File: src/rtl/pc_fetch.sv
// Instruction fetch stage: owns the PC, issues one imem read at a time and hands {pc, inst} to decode.
// Optional misaligned-fetch marker when FETCH_MISALIGN_EN is defined; otherwise PC loads are word-aligned.
module pc_fetch #(
  parameter logic [31:0] RESET_PC = 32'h0000_0000,
  parameter logic [31:0] NOP_INST = 32'h0000_0013
) (
  input  logic        clk,
  input  logic        reset_n,
  input  logic [2:0]  io_pc_sel,
  input  logic [31:0] io_pc_next,
  output logic [31:0] io_pc_pc4,
  output logic        io_imem_req_valid,
  input  logic        io_imem_req_ready,
  output logic [31:0] io_imem_req_addr,
  input  logic        io_imem_resp_valid,
  input  logic [31:0] io_imem_resp_data,
  output logic        io_if_valid,
  input  logic        io_if_ready,
  output logic [31:0] io_if_pc,
  output logic [31:0] io_if_inst,
  output logic        io_if_misalign
);

  typedef enum logic [2:0] {
    S_IDLE,
    S_REQ,
    S_WAIT,
    S_HOLD,
    S_KILL
  } state_t;

  state_t      r_state;
  logic [31:0] r_pc;
  logic [31:0] r_if_pc;
  logic [31:0] r_if_inst;
  logic        r_req_valid;
  logic        r_if_valid;
`ifdef FETCH_MISALIGN_EN
  logic        r_if_misalign;
  logic [31:0] w_start_pc;
`endif

  logic        w_redirect;
  logic        w_fire;
  logic        w_load;
  logic        w_start;
  logic [31:0] w_next_pc;

  assign w_redirect = (io_pc_sel != 3'd0);
  assign w_fire     = r_if_valid && io_if_ready && !w_redirect;
  assign w_load     = w_redirect || w_fire;

`ifdef FETCH_MISALIGN_EN
  assign w_next_pc  = io_pc_next;
  assign w_start_pc = w_load ? w_next_pc : r_pc;
`else
  assign w_next_pc  = io_pc_next & 32'hFFFF_FFFC;
`endif

  // w_start: this cycle launches a fresh fetch of the (possibly just loaded) PC.
  always_comb begin
    // NOTE: default first so every path assigns w_start and no latch is inferred.
    w_start = 1'b0;
    case (r_state)
      S_IDLE:  w_start = 1'b1;
      S_REQ:   w_start = w_redirect && !io_imem_req_ready;
      S_WAIT:  w_start = w_redirect && io_imem_resp_valid;
      S_HOLD:  w_start = w_load;
      S_KILL:  w_start = io_imem_resp_valid;
      default: w_start = 1'b0;
    endcase
  end

  always_ff @(posedge clk or negedge reset_n) begin
    if (!reset_n) begin
      r_state       <= S_IDLE;
      r_pc          <= RESET_PC;
      r_req_valid   <= 1'b0;
      r_if_valid    <= 1'b0;
      r_if_pc       <= 32'h0;
      r_if_inst     <= NOP_INST;
`ifdef FETCH_MISALIGN_EN
      r_if_misalign <= 1'b0;
`endif
    end else begin
      // NOTE: non-blocking throughout; later assignments in this block override earlier ones.
      if (w_load) r_pc <= w_next_pc;

      if (w_start) begin
        r_state     <= S_REQ;
        r_req_valid <= 1'b1;
        r_if_valid  <= 1'b0;
`ifdef FETCH_MISALIGN_EN
        r_if_misalign <= 1'b0;
        // A misaligned PC never reaches memory; decode gets a marker slot instead.
        if (w_start_pc[1:0] != 2'b00) begin
          r_state       <= S_HOLD;
          r_req_valid   <= 1'b0;
          r_if_valid    <= 1'b1;
          r_if_pc       <= w_start_pc;
          r_if_inst     <= NOP_INST;
          r_if_misalign <= 1'b1;
        end
`endif
      end else begin
        case (r_state)
          S_REQ: begin
            if (io_imem_req_ready) begin
              r_req_valid <= 1'b0;
              r_state     <= w_redirect ? S_KILL : S_WAIT;
            end
          end
          S_WAIT: begin
            if (w_redirect) begin
              r_state <= S_KILL;
            end else if (io_imem_resp_valid) begin
              r_state    <= S_HOLD;
              r_if_valid <= 1'b1;
              r_if_pc    <= r_pc;
              r_if_inst  <= io_imem_resp_data;
            end
          end
          default: ;
        endcase
      end
    end
  end

  assign io_pc_pc4         = r_pc + 32'd4;
  assign io_imem_req_valid = r_req_valid;
  assign io_imem_req_addr  = r_pc;
  // A redirect cycle never presents a valid slot, so fire and redirect are exclusive.
  assign io_if_valid       = r_if_valid && !w_redirect;
  assign io_if_pc          = r_if_pc;
  assign io_if_inst        = r_if_inst;
`ifdef FETCH_MISALIGN_EN
  assign io_if_misalign    = r_if_misalign;
`else
  assign io_if_misalign    = 1'b0;
`endif

endmodule

File: config.mk
export PLATFORM = asap7
export DESIGN_NAME = pc_fetch
export DESIGN_NICKNAME = d
export VERILOG_FILES = /design/src/rtl/pc_fetch.sv
export SDC_FILE = /design/constraint.sdc
export NUM_CORES = 1
export LEC_CHECK = 0
export BUFFER_PORTS_ARGS = -buffer_cell BUFx2_ASAP7_75t_R
export CAP_MARGIN = 20
export CORE_ASPECT_RATIO = 1.25
export CORE_UTILIZATION = 45
export CORNER = BC
export CTS_CLUSTER_DIAMETER = 10
export DETAILED_ROUTE_END_ITERATION = 10
export HOLD_SLACK_MARGIN = 2.0
export PLACE_DENSITY = 0.84
export SETUP_SLACK_MARGIN = 5.0
export SYNTH_ARGS = -nofsm -noshare
export SYNTH_HDL_FRONTEND = slang
export SYNTH_SLANG_ARGS = --single-unit
File: constraint.sdc
# times in ps, capacitances in fF
create_clock -name clk -period 690 [get_ports clk]
set_input_delay 34.5 -clock clk [delete_from_list [all_inputs] [get_ports clk]]
set_output_delay 34.5 -clock clk [all_outputs]
set_load 2 [all_outputs]
File: asap7_excerpts/config.mk
# Excerpt of asap7/config.mk
# A value set with ?= is a default, which the design's own settings replace.
export DONT_USE_CELLS          = *x1p*_ASAP7* *xp*_ASAP7*
export DONT_USE_CELLS          += SDF* ICG*
export PLACE_DENSITY ?= 0.60
export MIN_ROUTING_LAYER       ?= M2
export MIN_CLK_ROUTING_LAYER   ?= M4
export MAX_ROUTING_LAYER       ?= M7
File: asap7_excerpts/tech.lef
# Excerpt of asap7/lef/asap7_tech_1x_201209.lef
LAYER M2
  TYPE ROUTING ;
  DIRECTION HORIZONTAL ;
  WIDTH 0.018 ;
  PITCH 0.045 0.036 ;
END M2
LAYER M3
  TYPE ROUTING ;
  DIRECTION VERTICAL ;
  PITCH 0.036 ;
  WIDTH 0.018 ;
END M3
LAYER M4
  TYPE ROUTING ;
  DIRECTION HORIZONTAL ;
  PITCH 0.048 ;
  WIDTH 0.024 ;
END M4
LAYER M5
  TYPE ROUTING ;
  DIRECTION VERTICAL ;
  PITCH 0.048 ;
  WIDTH 0.024 ;
END M5
LAYER M6
  TYPE ROUTING ;
  DIRECTION HORIZONTAL ;
  PITCH 0.064 ;
  WIDTH 0.032 ;
END M6
LAYER M7
  TYPE ROUTING ;
  DIRECTION VERTICAL ;
  PITCH 0.064 ;
  WIDTH 0.032 ;
  TYPE ROUTING ;
  DIRECTION VERTICAL ;
END M7
# Excerpt of asap7/lef/asap7sc7p5t_28_R_1x_220121a.lef
SITE asap7sc7p5t
  CLASS CORE ;
  SIZE 0.054 BY 0.270 ;
END asap7sc7p5t
File: asap7_excerpts/setRC.tcl
# Excerpt of asap7/setRC.tcl
# kohm/um and fF/um, for estimates until the routed wires are extracted.
set_layer_rc -layer M2 -resistance 4.62311E-02 -capacitance 1.84542E-01
set_layer_rc -layer M3 -resistance 3.63251E-02 -capacitance 1.53955E-01
set_layer_rc -layer M4 -resistance 2.03083E-02 -capacitance 1.89434E-01
set_layer_rc -layer M5 -resistance 1.93005E-02 -capacitance 1.71593E-01
set_layer_rc -layer M6 -resistance 1.18619E-02 -capacitance 1.76146E-01
set_layer_rc -layer M7 -resistance 1.25311E-02 -capacitance 1.47030E-01
set_wire_rc -signal -resistance 3.23151E-02 -capacitance 1.73323E-01
set_wire_rc -clock -resistance 5.13971E-02 -capacitance 1.44549E-01
File: asap7_excerpts/cells.lib
/* An excerpt, not the whole library; the values are those that the flow read. Cells: for some kinds
   of gate, the type with the most total area after synthesis of run 1. Some cells of the worst
   setup path after layout of run 1 are included. Delay tables are given for some arcs of that path,
   cut to the rows and columns near its slews and loads. Of an arc's conditions, only those that set
   its delay on the path are kept. The other tables are samples, cut to their first index points.
   Units and nominal conditions, the same in each file, are given once. Everything else is left out.
   */
/* asap7/lib/NLDM/asap7sc7p5t_AO_RVT_FF_nldm_211120.lib.gz */
library (asap7sc7p5t_AO_RVT_FF_nldm_211120) {
  delay_model : table_lookup;
  capacitive_load_unit (1,ff);
  leakage_power_unit : "1pW";
  time_unit : "1ps";
  voltage_unit : "1V";
  nom_temperature : 0;
  nom_voltage : 0.77;
  operating_conditions (PVT_0P77V_0C) {
    process : 1;
    temperature : 0;
    voltage : 0.77;
  }
  cell (AO21x1_ASAP7_75t_R) {
    area : 0.08748;
    leakage_power () {
      value : 82.0151;
    }
    pin (Y) {
      direction : output;
      function : "(A1 * A2) + (B)";
      max_capacitance : 46.08;
    }
    pin (A1) {
      direction : input;
      capacitance : 0.620008;
    }
    pin (A2) {
      direction : input;
      capacitance : 0.634173;
    }
    pin (B) {
      direction : input;
      capacitance : 0.634463;
    }
  }
}
/* asap7/lib/NLDM/asap7sc7p5t_INVBUF_RVT_FF_nldm_220122.lib.gz */
library (asap7sc7p5t_INVBUF_RVT_FF_nldm_211120) {
  lu_table_template (delay_template_7x7_x1) {
    variable_1 : input_net_transition;
    variable_2 : total_output_net_capacitance;
  }
  cell (BUFx2_ASAP7_75t_R) {
    area : 0.0729;
    pin (Y) {
      direction : output;
      function : "A";
      max_capacitance : 92.16;
      timing () {
        related_pin : "A";
        timing_sense : positive_unate;
        timing_type : combinational;
        cell_fall (delay_template_7x7_x1) {
          index_1 ("10, 20, 40");
          index_2 ("1.44, 2.88");
          values ( \
            "15.033, 17.2451", \
            "18.1586, 20.3794", \
            "22.9131, 25.2633" \
          );
        }
      }
    }
    pin (A) {
      direction : input;
      capacitance : 0.577042;
    }
  }
  cell (INVx1_ASAP7_75t_R) {
    area : 0.04374;
    leakage_power () {
      value : 32.6162;
    }
    pin (Y) {
      direction : output;
      function : "!A";
      max_capacitance : 46.08;
    }
    pin (A) {
      direction : input;
      capacitance : 0.683716;
    }
  }
}
/* asap7/lib/NLDM/asap7sc7p5t_OA_RVT_FF_nldm_211120.lib.gz */
library (asap7sc7p5t_OA_RVT_FF_nldm_211120) {
  cell (OA21x2_ASAP7_75t_R) {
    area : 0.10206;
    leakage_power () {
      value : 118.393;
    }
    pin (Y) {
      direction : output;
      function : "(A1 * B) + (A2 * B)";
      max_capacitance : 92.16;
    }
    pin (A1) {
      direction : input;
      capacitance : 0.618357;
    }
    pin (A2) {
      direction : input;
      capacitance : 0.64849;
    }
    pin (B) {
      direction : input;
      capacitance : 0.636321;
    }
  }
}
/* asap7/lib/NLDM/asap7sc7p5t_SIMPLE_RVT_FF_nldm_211120.lib.gz */
library (asap7sc7p5t_SIMPLE_RVT_FF_nldm_250407) {
  lu_table_template (delay_template_7x7) {
    variable_1 : input_net_transition;
    variable_2 : total_output_net_capacitance;
  }
  cell (OR4x1_ASAP7_75t_R) {
    area : 0.10206;
    pin (Y) {
      direction : output;
      function : "(A) + (B) + (C) + (D)";
      max_capacitance : 46.08;
      timing () {
        related_pin : "D";
        timing_sense : positive_unate;
        timing_type : combinational;
        cell_fall (delay_template_7x7) {
          index_1 ("40, 80");
          index_2 ("1.44, 2.88, 5.76");
          values ( \
            "33.0999, 37.8695, 45.8455", \
            "36.5843, 41.473, 49.6212" \
          );
        }
      }
    }
    pin (A) {
      direction : input;
      capacitance : 0.65693;
    }
    pin (B) {
      direction : input;
      capacitance : 0.613645;
    }
    pin (C) {
      direction : input;
      capacitance : 0.612334;
    }
    pin (D) {
      direction : input;
      capacitance : 0.630443;
    }
  }
  cell (XNOR2x1_ASAP7_75t_R) {
    area : 0.17496;
    pin (Y) {
      direction : output;
      function : "(A * B) + (!A * !B)";
      max_capacitance : 46.08;
      timing () {
        related_pin : "B";
        timing_sense : positive_unate;
        timing_type : combinational;
        when : "A";
        cell_fall (delay_template_7x7) {
          index_1 ("5, 10, 20");
          index_2 ("0.72, 1.44, 2.88");
          values ( \
            "12.7984, 14.541, 17.7088", \
            "14.4769, 16.2106, 19.374", \
            "17.4439, 19.1772, 22.3421" \
          );
        }
      }
    }
    pin (A) {
      direction : input;
      capacitance : 1.68122;
    }
    pin (B) {
      direction : input;
      capacitance : 1.69924;
    }
  }
}
/* asap7/lib/NLDM/asap7sc7p5t_SEQ_RVT_FF_nldm_220123.lib */
library (asap7sc7p5t_SEQ_RVT_FF_nldm_220123) {
  lu_table_template (delay_template_7x7) {
    variable_1 : input_net_transition;
    variable_2 : total_output_net_capacitance;
  }
  power_lut_template (passive_power_template_7x1) {
    variable_1 : input_transition_time;
  }
  cell (DFFASRHQNx1_ASAP7_75t_R) {
    area : 0.37908;
    leakage_power () {
      value : 190.671;
    }
    pin (QN) {
      direction : output;
      function : "IQN";
      max_capacitance : 46.08;
      timing () {
        related_pin : "CLK";
        timing_sense : non_unate;
        timing_type : rising_edge;
        cell_fall (delay_template_7x7) {
          index_1 ("10, 20");
          index_2 ("2.88, 5.76, 11.52, 23.04");
          values ( \
            "48.2945, 57.9249, 73.4601, 101.169", \
            "51.0991, 60.73, 76.2625, 103.966" \
          );
        }
      }
    }
    pin (CLK) {
      direction : input;
      capacitance : 0.503152;
      internal_power () {
        when : "(!D * !RESETN * !SETN * !QN)";
        rise_power (passive_power_template_7x1) {
          index_1 ("5, 10");
          values ( \
            "0.3345, 0.32966" \
          );
        }
      }
    }
    pin (D) {
      direction : input;
      capacitance : 0.623429;
    }
    pin (RESETN) {
      direction : input;
      capacitance : 0.802909;
    }
    pin (SETN) {
      direction : input;
      capacitance : 1.16446;
    }
    ff (IQN,IQNN) {
      clear : "!SETN";
      clocked_on : "CLK";
      next_state : "!D";
      preset : "!RESETN";
    }
  }
}
* Word level (Yosys, flattened, before mapping)
Index checks and enable logic that the tools add are counted.
Cells by class: muxes and demuxes 14, bitwise logic cells 2, reductions and logical operators 19, add/subtract/negate cells 1, equal/unequal tests 7
Operators by type and width (count):
- $add 32x3->32 const B | 1
- $mux 3 | 5
- $reduce_bool 2->1 | 4
- $mux 1 | 7
- $eq 3x2->1 const B | 2
- $pmux 3 s2 | 1
- $reduce_and 3->1 | 2
- $reduce_bool 3->1 | 2
- $logic_and 1x1->1 | 5
- $pmux 1 s5 | 1
- $ne 4x4->1 const B | 1
- $reduce_and 4->1 | 1
- $eq 3x1->1 const B | 1
- $eq 3x3->1 const B | 1
- $logic_not 3->1 | 1
- $ne 3x3->1 const B | 1
- $logic_not 1->1 | 2
- $ne 2x1->1 const B | 1
- $not 1->1 | 2
- $reduce_and 2->1 | 1
- $logic_or 1x1->1 | 1
Storage, ports and cells: register bits after elaboration 97, input port bits 72, logic and storage cells 49

* Logic depth before layout (Yosys ltp)
Gate-level depths: netlist of run 1.
depth in word-level cells 7, depth in mapped cells 8

* Worst setup path before layout of run 1
No wires, ideal clock.
path type reg2out, start register r_pc[2] (netlist: io_imem_req_addr[2]), end output port io_pc_pc4[26], slack 424.3 ps, arrival 231.2 ps, path buffers 1, stages on the path, launching flop included 7, path through DFFASRHQNx1 -> OR4x1 -> OR3x2 -> OR4x1 -> BUFx6f -> OR4x1 -> XNOR2x1
On the way: word-level cells in the longest chain between the ends 1
RTL lines:
- from (decl) | RTL line 33 | logic [31:0] r_pc;
- from (signal assigned) | RTL line 87 | if (w_load) r_pc <= w_next_pc;
- $add 32x3->32 | RTL line 129 | assign io_pc_pc4 = r_pc + 32'd4;
- to (decl) | RTL line 11 | output logic [31:0] io_pc_pc4,
Every way passes these cells.

* Worst setup path after layout of run 1
Ends and elaborated chain as after synthesis.

* Cells and area after synthesis of run 1, for the excerpt's cell types
Instances and area:
- DFFASRHQNx1 | count 97, area of all instances 36.771 um^2
- AO21x1 | count 66, area of all instances 5.774 um^2
- INVx1 | count 100, area of all instances 4.374 um^2
- OA21x2 | count 34, area of all instances 3.470 um^2
- BUFx2 | count 35, area of all instances 2.552 um^2
- OR4x1 | count 8, area of all instances 0.816 um^2
- XNOR2x1 | count 2, area of all instances 0.350 um^2
- other types (21) | count 171, area of all instances 16.723 um^2
- total | count 513, area of all instances 70.830 um^2

* Cell delays on the worst setup path of the routed design of run 1
Extracted parasitics: loads include the wires, and delays are computed at the effective capacitance, not at the whole load.
Start of the path: path type reg2out, launch clock arrival 46.7 ps
Arcs:
- DFFASRHQNx1 | timing arc CLK -> QN, edges rise -> fall, wire delay to the input 0.0 ps, slew at the input 19.5 ps, load 6.53 fF, arc delay 62.4 ps
- OR4x1 | timing arc A -> Y, edges fall -> fall, wire delay to the input 0.6 ps, slew at the input 45.7 ps, load 4.74 fF, arc delay 43.9 ps
- OR3x2 | timing arc A -> Y, edges fall -> fall, wire delay to the input 0.8 ps, slew at the input 32.2 ps, load 4.68 fF, arc delay 35.6 ps
- OR4x1 | timing arc B -> Y, edges fall -> fall, wire delay to the input 0.9 ps, slew at the input 20.4 ps, load 11.12 fF, arc delay 53.8 ps
- OR4x1 | timing arc D -> Y, edges fall -> fall, wire delay to the input 2.7 ps, slew at the input 65.5 ps, load 1.88 fF, arc delay 36.7 ps
- XNOR2x1 | timing arc B -> Y, edges fall -> fall, wire delay to the input 0.1 ps, slew at the input 17.0 ps, load 0.85 fF, arc delay 16.9 ps
- BUFx2 | timing arc A -> Y, edges fall -> fall, wire delay to the input 0.1 ps, slew at the input 10.1 ps, load 2.21 fF, arc delay 16.2 ps
End of the path: arrival 317.6 ps, data required time 655.5 ps, slack 337.9 ps

==> results.ini, run 1 <==
[outcome]
status=completed

[place]
dp_cells=872
gp_congestion=0.554
numPortBuffers=193
dpl_cell_area_um2=89.4
dp_hpwl_um=1150
dp_slack_ps=390

[worst_setup_path]
crit_type=flip-flop to primary output
crit_path_top_delay_cell=DFFASRHQNx1
path_max_fanout=11
crit_chain=OR4x1 > OR3x2 > OR4x1 > OR4x1 > XNOR2x1 > BUFx2
max_stage_delay_ps=62
crit_path_start_kind=flip-flop
crit_top_cell=OR4x1
end_kind=primary output
cp.arrival_ps=318
required_ps=656

[finish]
antenna_cells=0
drive_gt1_share_pct=41.3
fin_nets=883
fillers=828
fin_area_um2=93.3
syn_to_final_growth_pct=31.7
layout.cells.non_filler=917

[power_and_ir_drop]
peakVddDrop_uv=1610
leakage_uw=0.0476
powerDensity_nw_per_um2=3500

[timing]
fin_tns_setup_ps=0
fin_crit_ps=352
timing_hold_violations_final=0
worst_pin_slew_ps=251
rsz0062_at_grt=false
max_freq_mhz=2840
fin_crit_sh_pct=51.0
relSlewSlack_pct=21.6
fin_ws_ps=338
report.final.slew_viol_count=0
setup_viol=0
fin_skew_ps=3.62

[synth]
synth_area_um2=70.8
synth_cell_types=28
ys_warn_count=1
postSynthAreaPerCell_um2=0.138
synthTopCellsByArea=DFFASRHQNx1 52%, AO21x1 8.2%, INVx1 6.2%
ys.flop_type=DFFASRHQNx1
synth-seq-cells=97
synth_cells=513
yosysSeqAreaShare_pct=51.9
yosysTopAreaCellShare_pct=51.9
synth_top_area_cell=DFFASRHQNx1
synthArstFlopShare_pct=100

[drt]
drtIter0Drc=97
num_vias=5348
vias_per_cell=5.83
drc_errors=0
route.m4.wl_um=173
drt-m2-wl_um=552
dr.pass1.iters=4
avgRoutedWirePerCell_um=1.69
routed-wl-m3_um=739
wl_um=1550
ant_nets=0

[clocking]
clock-root-buffer=BUFx4
path_clk_slew_ps=20
cts.sinks=97
postCtsResizedCells=0
post-cts-setup-buffers=0
h-tree-depth=3
clockBufferDepth=2
cts_buffers=9
cts_tree=built
clkLatencyLatePin_ps=48

[run]
drv_cap=0

[floorplan]
die_area_um2=212
num_io_pins=203
num_rows=51
die_w_um=13.2
coreArea_um2=154
die_h_um=16.0
initial_core_util_pct=46.0

[global_routing]
grt_pass1_vias=5047
grt_usage_pct=8.86
overflow=0
grt_pass1_wl_um=2460
grt_max_degree=63

[worst_hold_path]
holdCritPathClass=input port to async pin

## cells by family after synthesis
group	after synthesis	synth area share, %
and+or+nand+nor	141	17.7
buffers and inverters	140	10.6
AOI/OAI and AO/OA	116	15.8
DFF	97	51.9
xor gates and xnor gates	17	3.89
other	2	0.124
## metrics by stage
| stage | hold WS, ps | power, µW | util (%) |
|---|---|---|---|
| floorplan | 8.71 | 181 | - |
| global placement | 44.1 | 205 | 58.1 |
| detailed placement | 45.4 | 205 | 58.1 |
| CTS | 4.89 | 328 | 60.6 |
| global route | 2.48 | 337 | 60.6 |
| finish | 1.19 | 326 | 60.6 |
## cells in the mapped netlist (all sizes together), types with 2 or more instances
library cell and number:
OA21 34, OR2 4, AO21 66, OA211 3, OAI21 5, DFFASRHQN 97
NAND2 34, AND3 2, OR5 2, OR4 8, XNOR2 16, AOI21 6
BUF 40, INV 100, NOR2 37, AND2 38, OR3 15
## layout by cell type (no fill, tap or decap), drive strengths merged
| master | count |
|---|---|
| OAI22 | 1 |
| XNOR2 | 16 |
| NOR2 | 37 |
| XOR2 | 1 |
| OR2 | 4 |
| AND4 | 1 |
| DFFASRHQN | 97 |
| TIEHI | 97 |
| AO221 | 1 |
| AND3 | 2 |
| AND2 | 38 |
| TIELO | 7 |
| OA21 | 34 |
| NAND2 | 34 |
| OAI21 | 5 |
| BUF | 238 |
| AO21 | 66 |
| OR5 | 2 |
| AOI21 | 6 |
| OR3 | 15 |
| OA211 | 3 |
| INV | 102 |
| OR4 | 8 |
## power breakdown
group,switching [µW],internal [µW],total (µW)
clock,66.9,54.1,121
sequential,9.43,137,147
combinational,29.5,28.8,58.4
## path summary, 6_finish.rpt
check	start	end	slack (ps)	cells past startpoint
worst min register to register	r_if_valid	r_if_valid	45	1
worst max register to register	r_state[1]	io_if_pc[26]	404	5
worst max-delay path	io_imem_req_addr[2]	io_pc_pc4[26]	338	6
worst min-delay path	reset_n	io_if_pc[9]	1	1
max in group asynchronous	reset_n	io_if_inst[4]	542	2
min in group clk	io_imem_resp_data[26]	io_if_inst[26]	8	3
## routing by layer
metal | track usage, % | part of all wire (%) | vias to the layer above
M1 | - | - | 2051
M2 | 18.8 | 36 | 2846
M3 | 17.3 | 48 | 353
M4 | 4.24 | 11 | 98
M5 | 3.34 | 5.4 | 0
M6 | 0 | 0 | 0
M7 | 0 | 0 | -
## critical path, delay by kind of cell, from the launching register on
kind | cells | cell delay (ps)
XOR/XNOR | 1 | 17
buffers and inverters | 1 | 16
flip-flops | 1 | 62
AND/OR/NAND/NOR | 4 | 170
## sequential cells by signal (all words and copies together), names as in the netlist
name and cells:
io_if_inst 32, r_if_valid 1, io_imem_req_addr 30, io_if_pc 30, io_imem_req_valid 1, r_state 3
## cell type report
cell class,count,area [µm²],area share [%]
Sequential cell,97,36.8,39.4
Clock buffer,13,1.52,1.63
Tie cell,104,4.55,4.88
Timing Repair Buffer,225,16.4,17.6
Clock inverter,2,0.146,0.156
Tap cell,102,2.97,3.19
Multi-Input combinational cell,274,26.5,28.4
Inverter,100,4.37,4.69
## timing repair
| item | 4_1_cts | 5_1_grt |
|---|---|---|
| hold buffers | 30 | 0 |
| hold endpoints to repair | 30 | 0 |
| setup endpoints to repair | 0 | 0 |
(Power assumes the default switching activity.)
==> run 2: changes to the inputs <==
--- a/config.mk
+++ b/config.mk
@@ -13,7 +13,7 @@
 export CTS_CLUSTER_DIAMETER = 10
 export DETAILED_ROUTE_END_ITERATION = 10
 export HOLD_SLACK_MARGIN = 2.0
-export PLACE_DENSITY = 0.84
+export PLACE_DENSITY = 0.87
 export SETUP_SLACK_MARGIN = 5.0
 export SYNTH_ARGS = -nofsm -noshare
 export SYNTH_HDL_FRONTEND = slang
==> constraint.sdc (replaced) <==
# times in ps, capacitances in fF
create_clock -name clk -period 297 [get_ports clk]
set_input_delay 14.85 -clock clk [delete_from_list [all_inputs] [get_ports clk]]
set_output_delay 14.85 -clock clk [all_outputs]
set_load 2 [all_outputs]
==> run 2 against run 1 <==
- non-clock buffer count up 148
- die area unchanged
- utilization up 7.5 points
- worst setup slack worse by 320 ps
- critical endpoint unchanged
==> results.ini, run 2 (same netlist as run 1, synthesis figures left out) <==
[run]
drv_cap=0  ; unchanged

[worst_setup_path]
path_max_fanout=5  ; -6
path_delay_family=simple AND/OR/NAND/NOR gates
crit_path_start_kind=flip-flop
max_stage_delay_ps=45  ; -17 ps
end_kind=primary output
cp.arrival_ps=269  ; -49 ps
crit_path_top_delay_cell=DFFASRHQNx1
required_ps=282  ; -373 ps
crit_chain=OR4x2 > OR3x2 > OR4x2 > OR4x1 > XNOR2x1 > BUFx3
crit_type=flip-flop to primary output
crit_top_cell=OR4x2
path_buf_inv=1  ; unchanged

[global_routing]
grt_max_degree=44  ; -30%
grt_usage_pct=10.5  ; +1.7 points
grt_pass1_vias=5968  ; +18%
overflow=0  ; unchanged
grt_pass1_wl_um=2930  ; +19%

[finish]
regArea_um2=36.8  ; unchanged
fin_nets=1032  ; +17%
fillers=700  ; -15%
multi_input_area_um2=26.6  ; +0.50%
largest_register_ffs=32  ; unchanged
antenna_cells=0  ; unchanged
layout_common_cells=349 x BUFx2, 100 x INVx1, 97 x DFFASRHQNx1, 97 x TIEHIx1, 65 x AO21x1
drive_gt1_share_pct=50.5  ; +9.2 points
syn_to_final_growth_pct=48.0
final_common_cell=BUFx2

[power_and_ir_drop]
leakage_uw=0.0559  ; +17%
peakVddDrop_uv=3930  ; +140%
powerDensity_nw_per_um2=7830  ; +120%

[clocking]
clockBufferDepth=2  ; unchanged
clock-root-buffer=BUFx4
cts_tree=built
clkLatencyLatePin_ps=48  ; about the same
path_clk_slew_ps=22  ; +2 ps
cts_buffers=9  ; unchanged
h-tree-depth=3  ; unchanged
cts.sinks=97  ; unchanged

[floorplan]
die_h_um=16.0  ; unchanged
coreArea_um2=154  ; unchanged
num_rows=51  ; unchanged
num_io_pins=203  ; unchanged
die_w_um=13.2  ; unchanged
initial_core_util_pct=46.0  ; unchanged
die_area_um2=212  ; unchanged

[timing]
setup_viol=0  ; unchanged
worst_pin_slew_ps=159  ; -91.8 ps
relSlewSlack_pct=50.3  ; +29 points
rsz0062_at_grt=false
max_freq_mhz=3520
fin_skew_ps=3.29  ; -0.323 ps
timing_hold_violations_final=0  ; unchanged
hold_slack_ps=0.678  ; -0.508 ps
fin_crit_ps=284
fin_tns_setup_ps=0  ; unchanged
report.final.slew_viol_count=0  ; unchanged
fin_crit_sh_pct=95.6

[drt]
dr.pass1.iters=4  ; unchanged
num_vias=6211  ; +16%
wl_um=1840  ; +18%
ant_nets=0  ; unchanged
drc_errors=0  ; unchanged
avgRoutedWirePerCell_um=1.72  ; +1.8%
drtIter0Drc=115  ; +19%
vias_per_cell=5.83  ; about the same

[worst_hold_path]
holdCritPathClass=input port to async pin

[place]
gp_congestion=0.573  ; +3.5%
numPortBuffers=193  ; unchanged
dp_hpwl_um=1190  ; +3.9%

[outcome]
status=completed

## run 2: changes by cell type in the layout (fill, tap and decap cells not counted)
cell | before | now
OR4x2 | 0 | 2
BUFx8 | 3 | 0
OR4x1 | 8 | 7
BUFx3 | 2 | 21
INVx5 | 0 | 2
BUFx6f | 0 | 4
BUFx2 | 224 | 349
BUFx12 | 0 | 2
INVx3 | 2 | 1
## run 2: cell type report
cell class                      instances  area share (%)
Tap cell                              102            2.84
Inverter                              100            4.17
Multi-Input combinational cell        275            25.4
Clock inverter                          3           0.264
Timing Repair Buffer                  373            26.5
Sequential cell                        97            35.1
Clock buffer                           12            1.39
Tie cell                              104            4.34
## run 2: path summary, 6_finish.rpt
path                                      from                   to  slack [ps]  cells past startpoint
max in group asynchronous              reset_n         io_if_pc[27]         221                      3
hold / removal                         reset_n         io_if_pc[10]         0.7                      2
hold reg to reg                     r_if_valid           r_if_valid          44                      1
min in group clk                 io_pc_next[6]  io_imem_req_addr[6]           4                      4
setup reg to reg                    r_state[1]         io_if_pc[13]          68                      5
setup / recovery           io_imem_req_addr[4]        io_pc_pc4[26]          13                      6
## run 2: what timing repair did
item                                    in CTS  in global routing
hold endpoints to repair                    92                  3
hold buffers                               153                  3
pin swaps                                    2                  4
setup buffers                                4                  2
resized for setup                            2                  1
gates cloned                                 1                  0
endpoints found under the setup margin       8                  1
## run 2: stage by stage
step / area [µm²] / total power (µW) / util [%] / instances / setup slack, ps
global placement: 91.0 / 482 / 59.1 / 888 / 40.0
finish: 105 / 820 / 68.1 / 1066 / 13.0
detailed placement: 91.0 / 483 / 59.1 / 888 / 37.5
global route: 105 / 846 / 68.1 / 1066 / 5.76
CTS: 104 / 819 / 67.8 / 1061 / 9.88
floorplan: 75.3 / 420 / - / 615 / 51.0
## run 2: routing by layer
layer  part of all wire [%]  wire length (µm)  GRT usage, %
M7                        0                 0             0
M6                        0                 0             0
M5                      4.9                90          3.52
M4                       13               241          5.01
M3                       50               924          22.0
M2                       31               578          21.1
## run 2: where the power goes
part | total, µW | internal [µW] | switching (µW)
Combinational | 192 | 103 | 89.4
Sequential | 334 | 319 | 15.0
Clock | 294 | 130 | 165
Total | 820 | 551 | 269
==> run 3: changes to the inputs <==
--- a/config.mk
+++ b/config.mk
@@ -13,6 +13,7 @@
 export CTS_CLUSTER_DIAMETER = 10
 export DETAILED_ROUTE_END_ITERATION = 10
 export HOLD_SLACK_MARGIN = 2.0
+export MAX_ROUTING_LAYER = M5
 export PLACE_DENSITY = 0.87
 export SETUP_SLACK_MARGIN = 5.0
 export SYNTH_ARGS = -nofsm -noshare
==> run 3 against run 2 <==
- cell count is 0.38% higher
- non-clock buffer count is 3 higher
- count of clock-buffer cells in the layout stayed put
- clock power is 7.5% lower
- total power is 2.6% lower
- via count is 0.13% higher
- final area hardly changed
==> results.ini, run 3 (same netlist as run 1, synthesis figures left out) <==
[timing]
fin_skew_ps=3.38  ; +0.0828 ps
max_freq_mhz=3490  ; -0.88%
worst_pin_slew_ps=177  ; +18.2 ps
report.final.slew_viol_count=0  ; unchanged
fin_crit_ps=286  ; +2.52 ps
fin_ws_ps=10.5  ; -2.52 ps
rsz0062_at_grt=false
timing_hold_violations_final=0  ; unchanged
fin_tns_setup_ps=0  ; unchanged
setup_viol=0  ; unchanged
hold_slack_ps=7.46  ; +6.78 ps
relSlewSlack_pct=44.6  ; -5.7 points
fin_crit_sh_pct=96.5  ; +0.85 points

[finish]
fin_area_um2=105  ; about the same
antenna_cells=0  ; unchanged
largest_register_ffs=32  ; unchanged
utilization_pct=68.1  ; about the same
drive_gt1_share_pct=50.7  ; +0.20 points
layout_common_cells=354 x BUFx2, 100 x INVx1, 97 x DFFASRHQNx1, 97 x TIEHIx1, 65 x AO21x1
syn_to_final_growth_pct=48.0  ; about the same
fin_nets=1035  ; +0.29%
final_common_cell=BUFx2

[drt]
dr.pass1.iters=3  ; -1
avgRoutedWirePerCell_um=1.69  ; -1.8%
drtIter0Drc=83  ; -28%
drc_errors=0  ; unchanged
ant_nets=0  ; unchanged
wl_um=1810  ; -1.4%
num_vias=6219  ; +0.13%
vias_per_cell=5.81  ; -0.25%

[worst_setup_path]
crit_top_cell=OR4x2
end_kind=primary output
crit_path_top_delay_cell=DFFASRHQNx1
crit_chain=OR4x2 > OR3x2 > OR4x2 > OR4x1 > XNOR2x1 > BUFx2
crit_path_start_kind=flip-flop
cp.arrival_ps=272  ; +3 ps
max_stage_delay_ps=45  ; about the same
required_ps=282  ; about the same
path_max_fanout=5  ; unchanged
crit_type=flip-flop to primary output

[power_and_ir_drop]
p_clk_share_pct=34.0  ; -1.9 points
switching_share_pct=34.1  ; +1.3 points
powerDensity_nw_per_um2=7620  ; -2.6%
seq_power_share_pct=41.8  ; +1.1 points
leakage_uw=0.0558  ; -0.22%
p_int_uw=527  ; -4.4%
peakVddDrop_uv=3950  ; +0.52%
p_switching_uw=272  ; +1.2%
p_comb_share_pct=24.1  ; +0.7 points

[global_routing]
grt_usage_pct=13.7  ; +3.2 points
overflow=0  ; unchanged
grt_max_degree=44  ; unchanged
grt_pass1_vias=5949  ; -0.32%
grt_pass1_wl_um=2900  ; -1.1%

[clocking]
clockBufferDepth=2  ; unchanged
h-tree-depth=3  ; unchanged
cts_tree=built
clkLatencyLatePin_ps=49  ; about the same
clock-root-buffer=BUFx4
cts.sinks=97  ; unchanged
cts_buffers=9  ; unchanged
path_clk_slew_ps=21  ; about the same

[place]
dp_hpwl_um=1200  ; +0.92%
gp_congestion=0.632  ; +10%
dpl_cell_area_um2=91.0  ; unchanged
numPortBuffers=193  ; unchanged
dp_slack_ps=38.8  ; +1.35 ps

[floorplan]
initial_core_util_pct=46.0  ; unchanged
die_area_um2=212  ; unchanged
die_w_um=13.2  ; unchanged
num_io_pins=203  ; unchanged
coreArea_um2=154  ; unchanged
die_h_um=16.0  ; unchanged
num_rows=51  ; unchanged

[run]
drv_cap=0  ; unchanged

[outcome]
status=completed

[worst_hold_path]
holdCritPathClass=input port to async pin

run 3: worst paths after layout:
check                      cells past startpoint  slack [ps]           startpoint              endpoint
min in group clk                               4           9         io_pc_sel[1]            r_state[1]
setup reg to reg                               5          70           r_state[1]          io_if_pc[13]
setup / recovery                               6          11  io_imem_req_addr[4]         io_pc_pc4[26]
max in group asynchronous                      4         203              reset_n  io_imem_req_addr[24]
hold / removal                                 3           7              reset_n   io_imem_req_addr[9]
hold reg to reg                                1          45           r_if_valid            r_if_valid
run 3: power by group through the flow:
stage / sequential, µW / combinational (µW) / clock, µW
after global routing: 335 / 202 / 288
final: 334 / 193 / 272
after detailed placement: 344 / 139 / 0
after CTS: 334 / 189 / 275
after floorplan: 342 / 78.3 / 0
after global placement: 344 / 138 / 0
run 3: what timing repair did:
item,CTS,global route
gates resized for setup,2,0
pin swaps,2,4
hold buffers,158,1
gates cloned,1,0
endpoints found under the hold margin,102,3
setup buffers,4,2
setup endpoints to repair,8,4
run 3: area by class of cell:
class                   instances  area, µm²
tie cells                     104       4.55
well taps                     102       2.97
multi-input cells             275       26.6
clock buffers                  12       1.24
repair buffers                376       28.0
clock inverters                 4      0.335
flip-flops and latches         97       36.8
fillers                       689       49.1
inverters                     100       4.37
run 3: per-layer routing:
| layer | wire length (µm) | track usage [%] | vias to the layer above |
|---|---|---|---|
| M2 | 603 | 21.7 | 3271 |
| M1 | - | - | 2359 |
| M3 | 895 | 21.5 | 482 |
| M4 | 222 | 4.99 | 107 |
| M7 | 0 | - | - |
| M5 | 88 | 3.61 | 0 |
| M6 | 0 | - | 0 |
run 3: critical path, delay by kind of cell, from the launching register on:
kind / cells / cell delay [ps]
simple gates: 4 / 142
buf+inv: 1 / 16
flops: 1 / 45
xor+xnor: 1 / 16
run 3: metrics by stage:
stage / power (µW) / std cells
after floorplan: 420 / 615
after global placement: 482 / 888
after detailed placement: 483 / 888
after CTS: 798 / 1067
after global routing: 824 / 1070
final: 799 / 1070
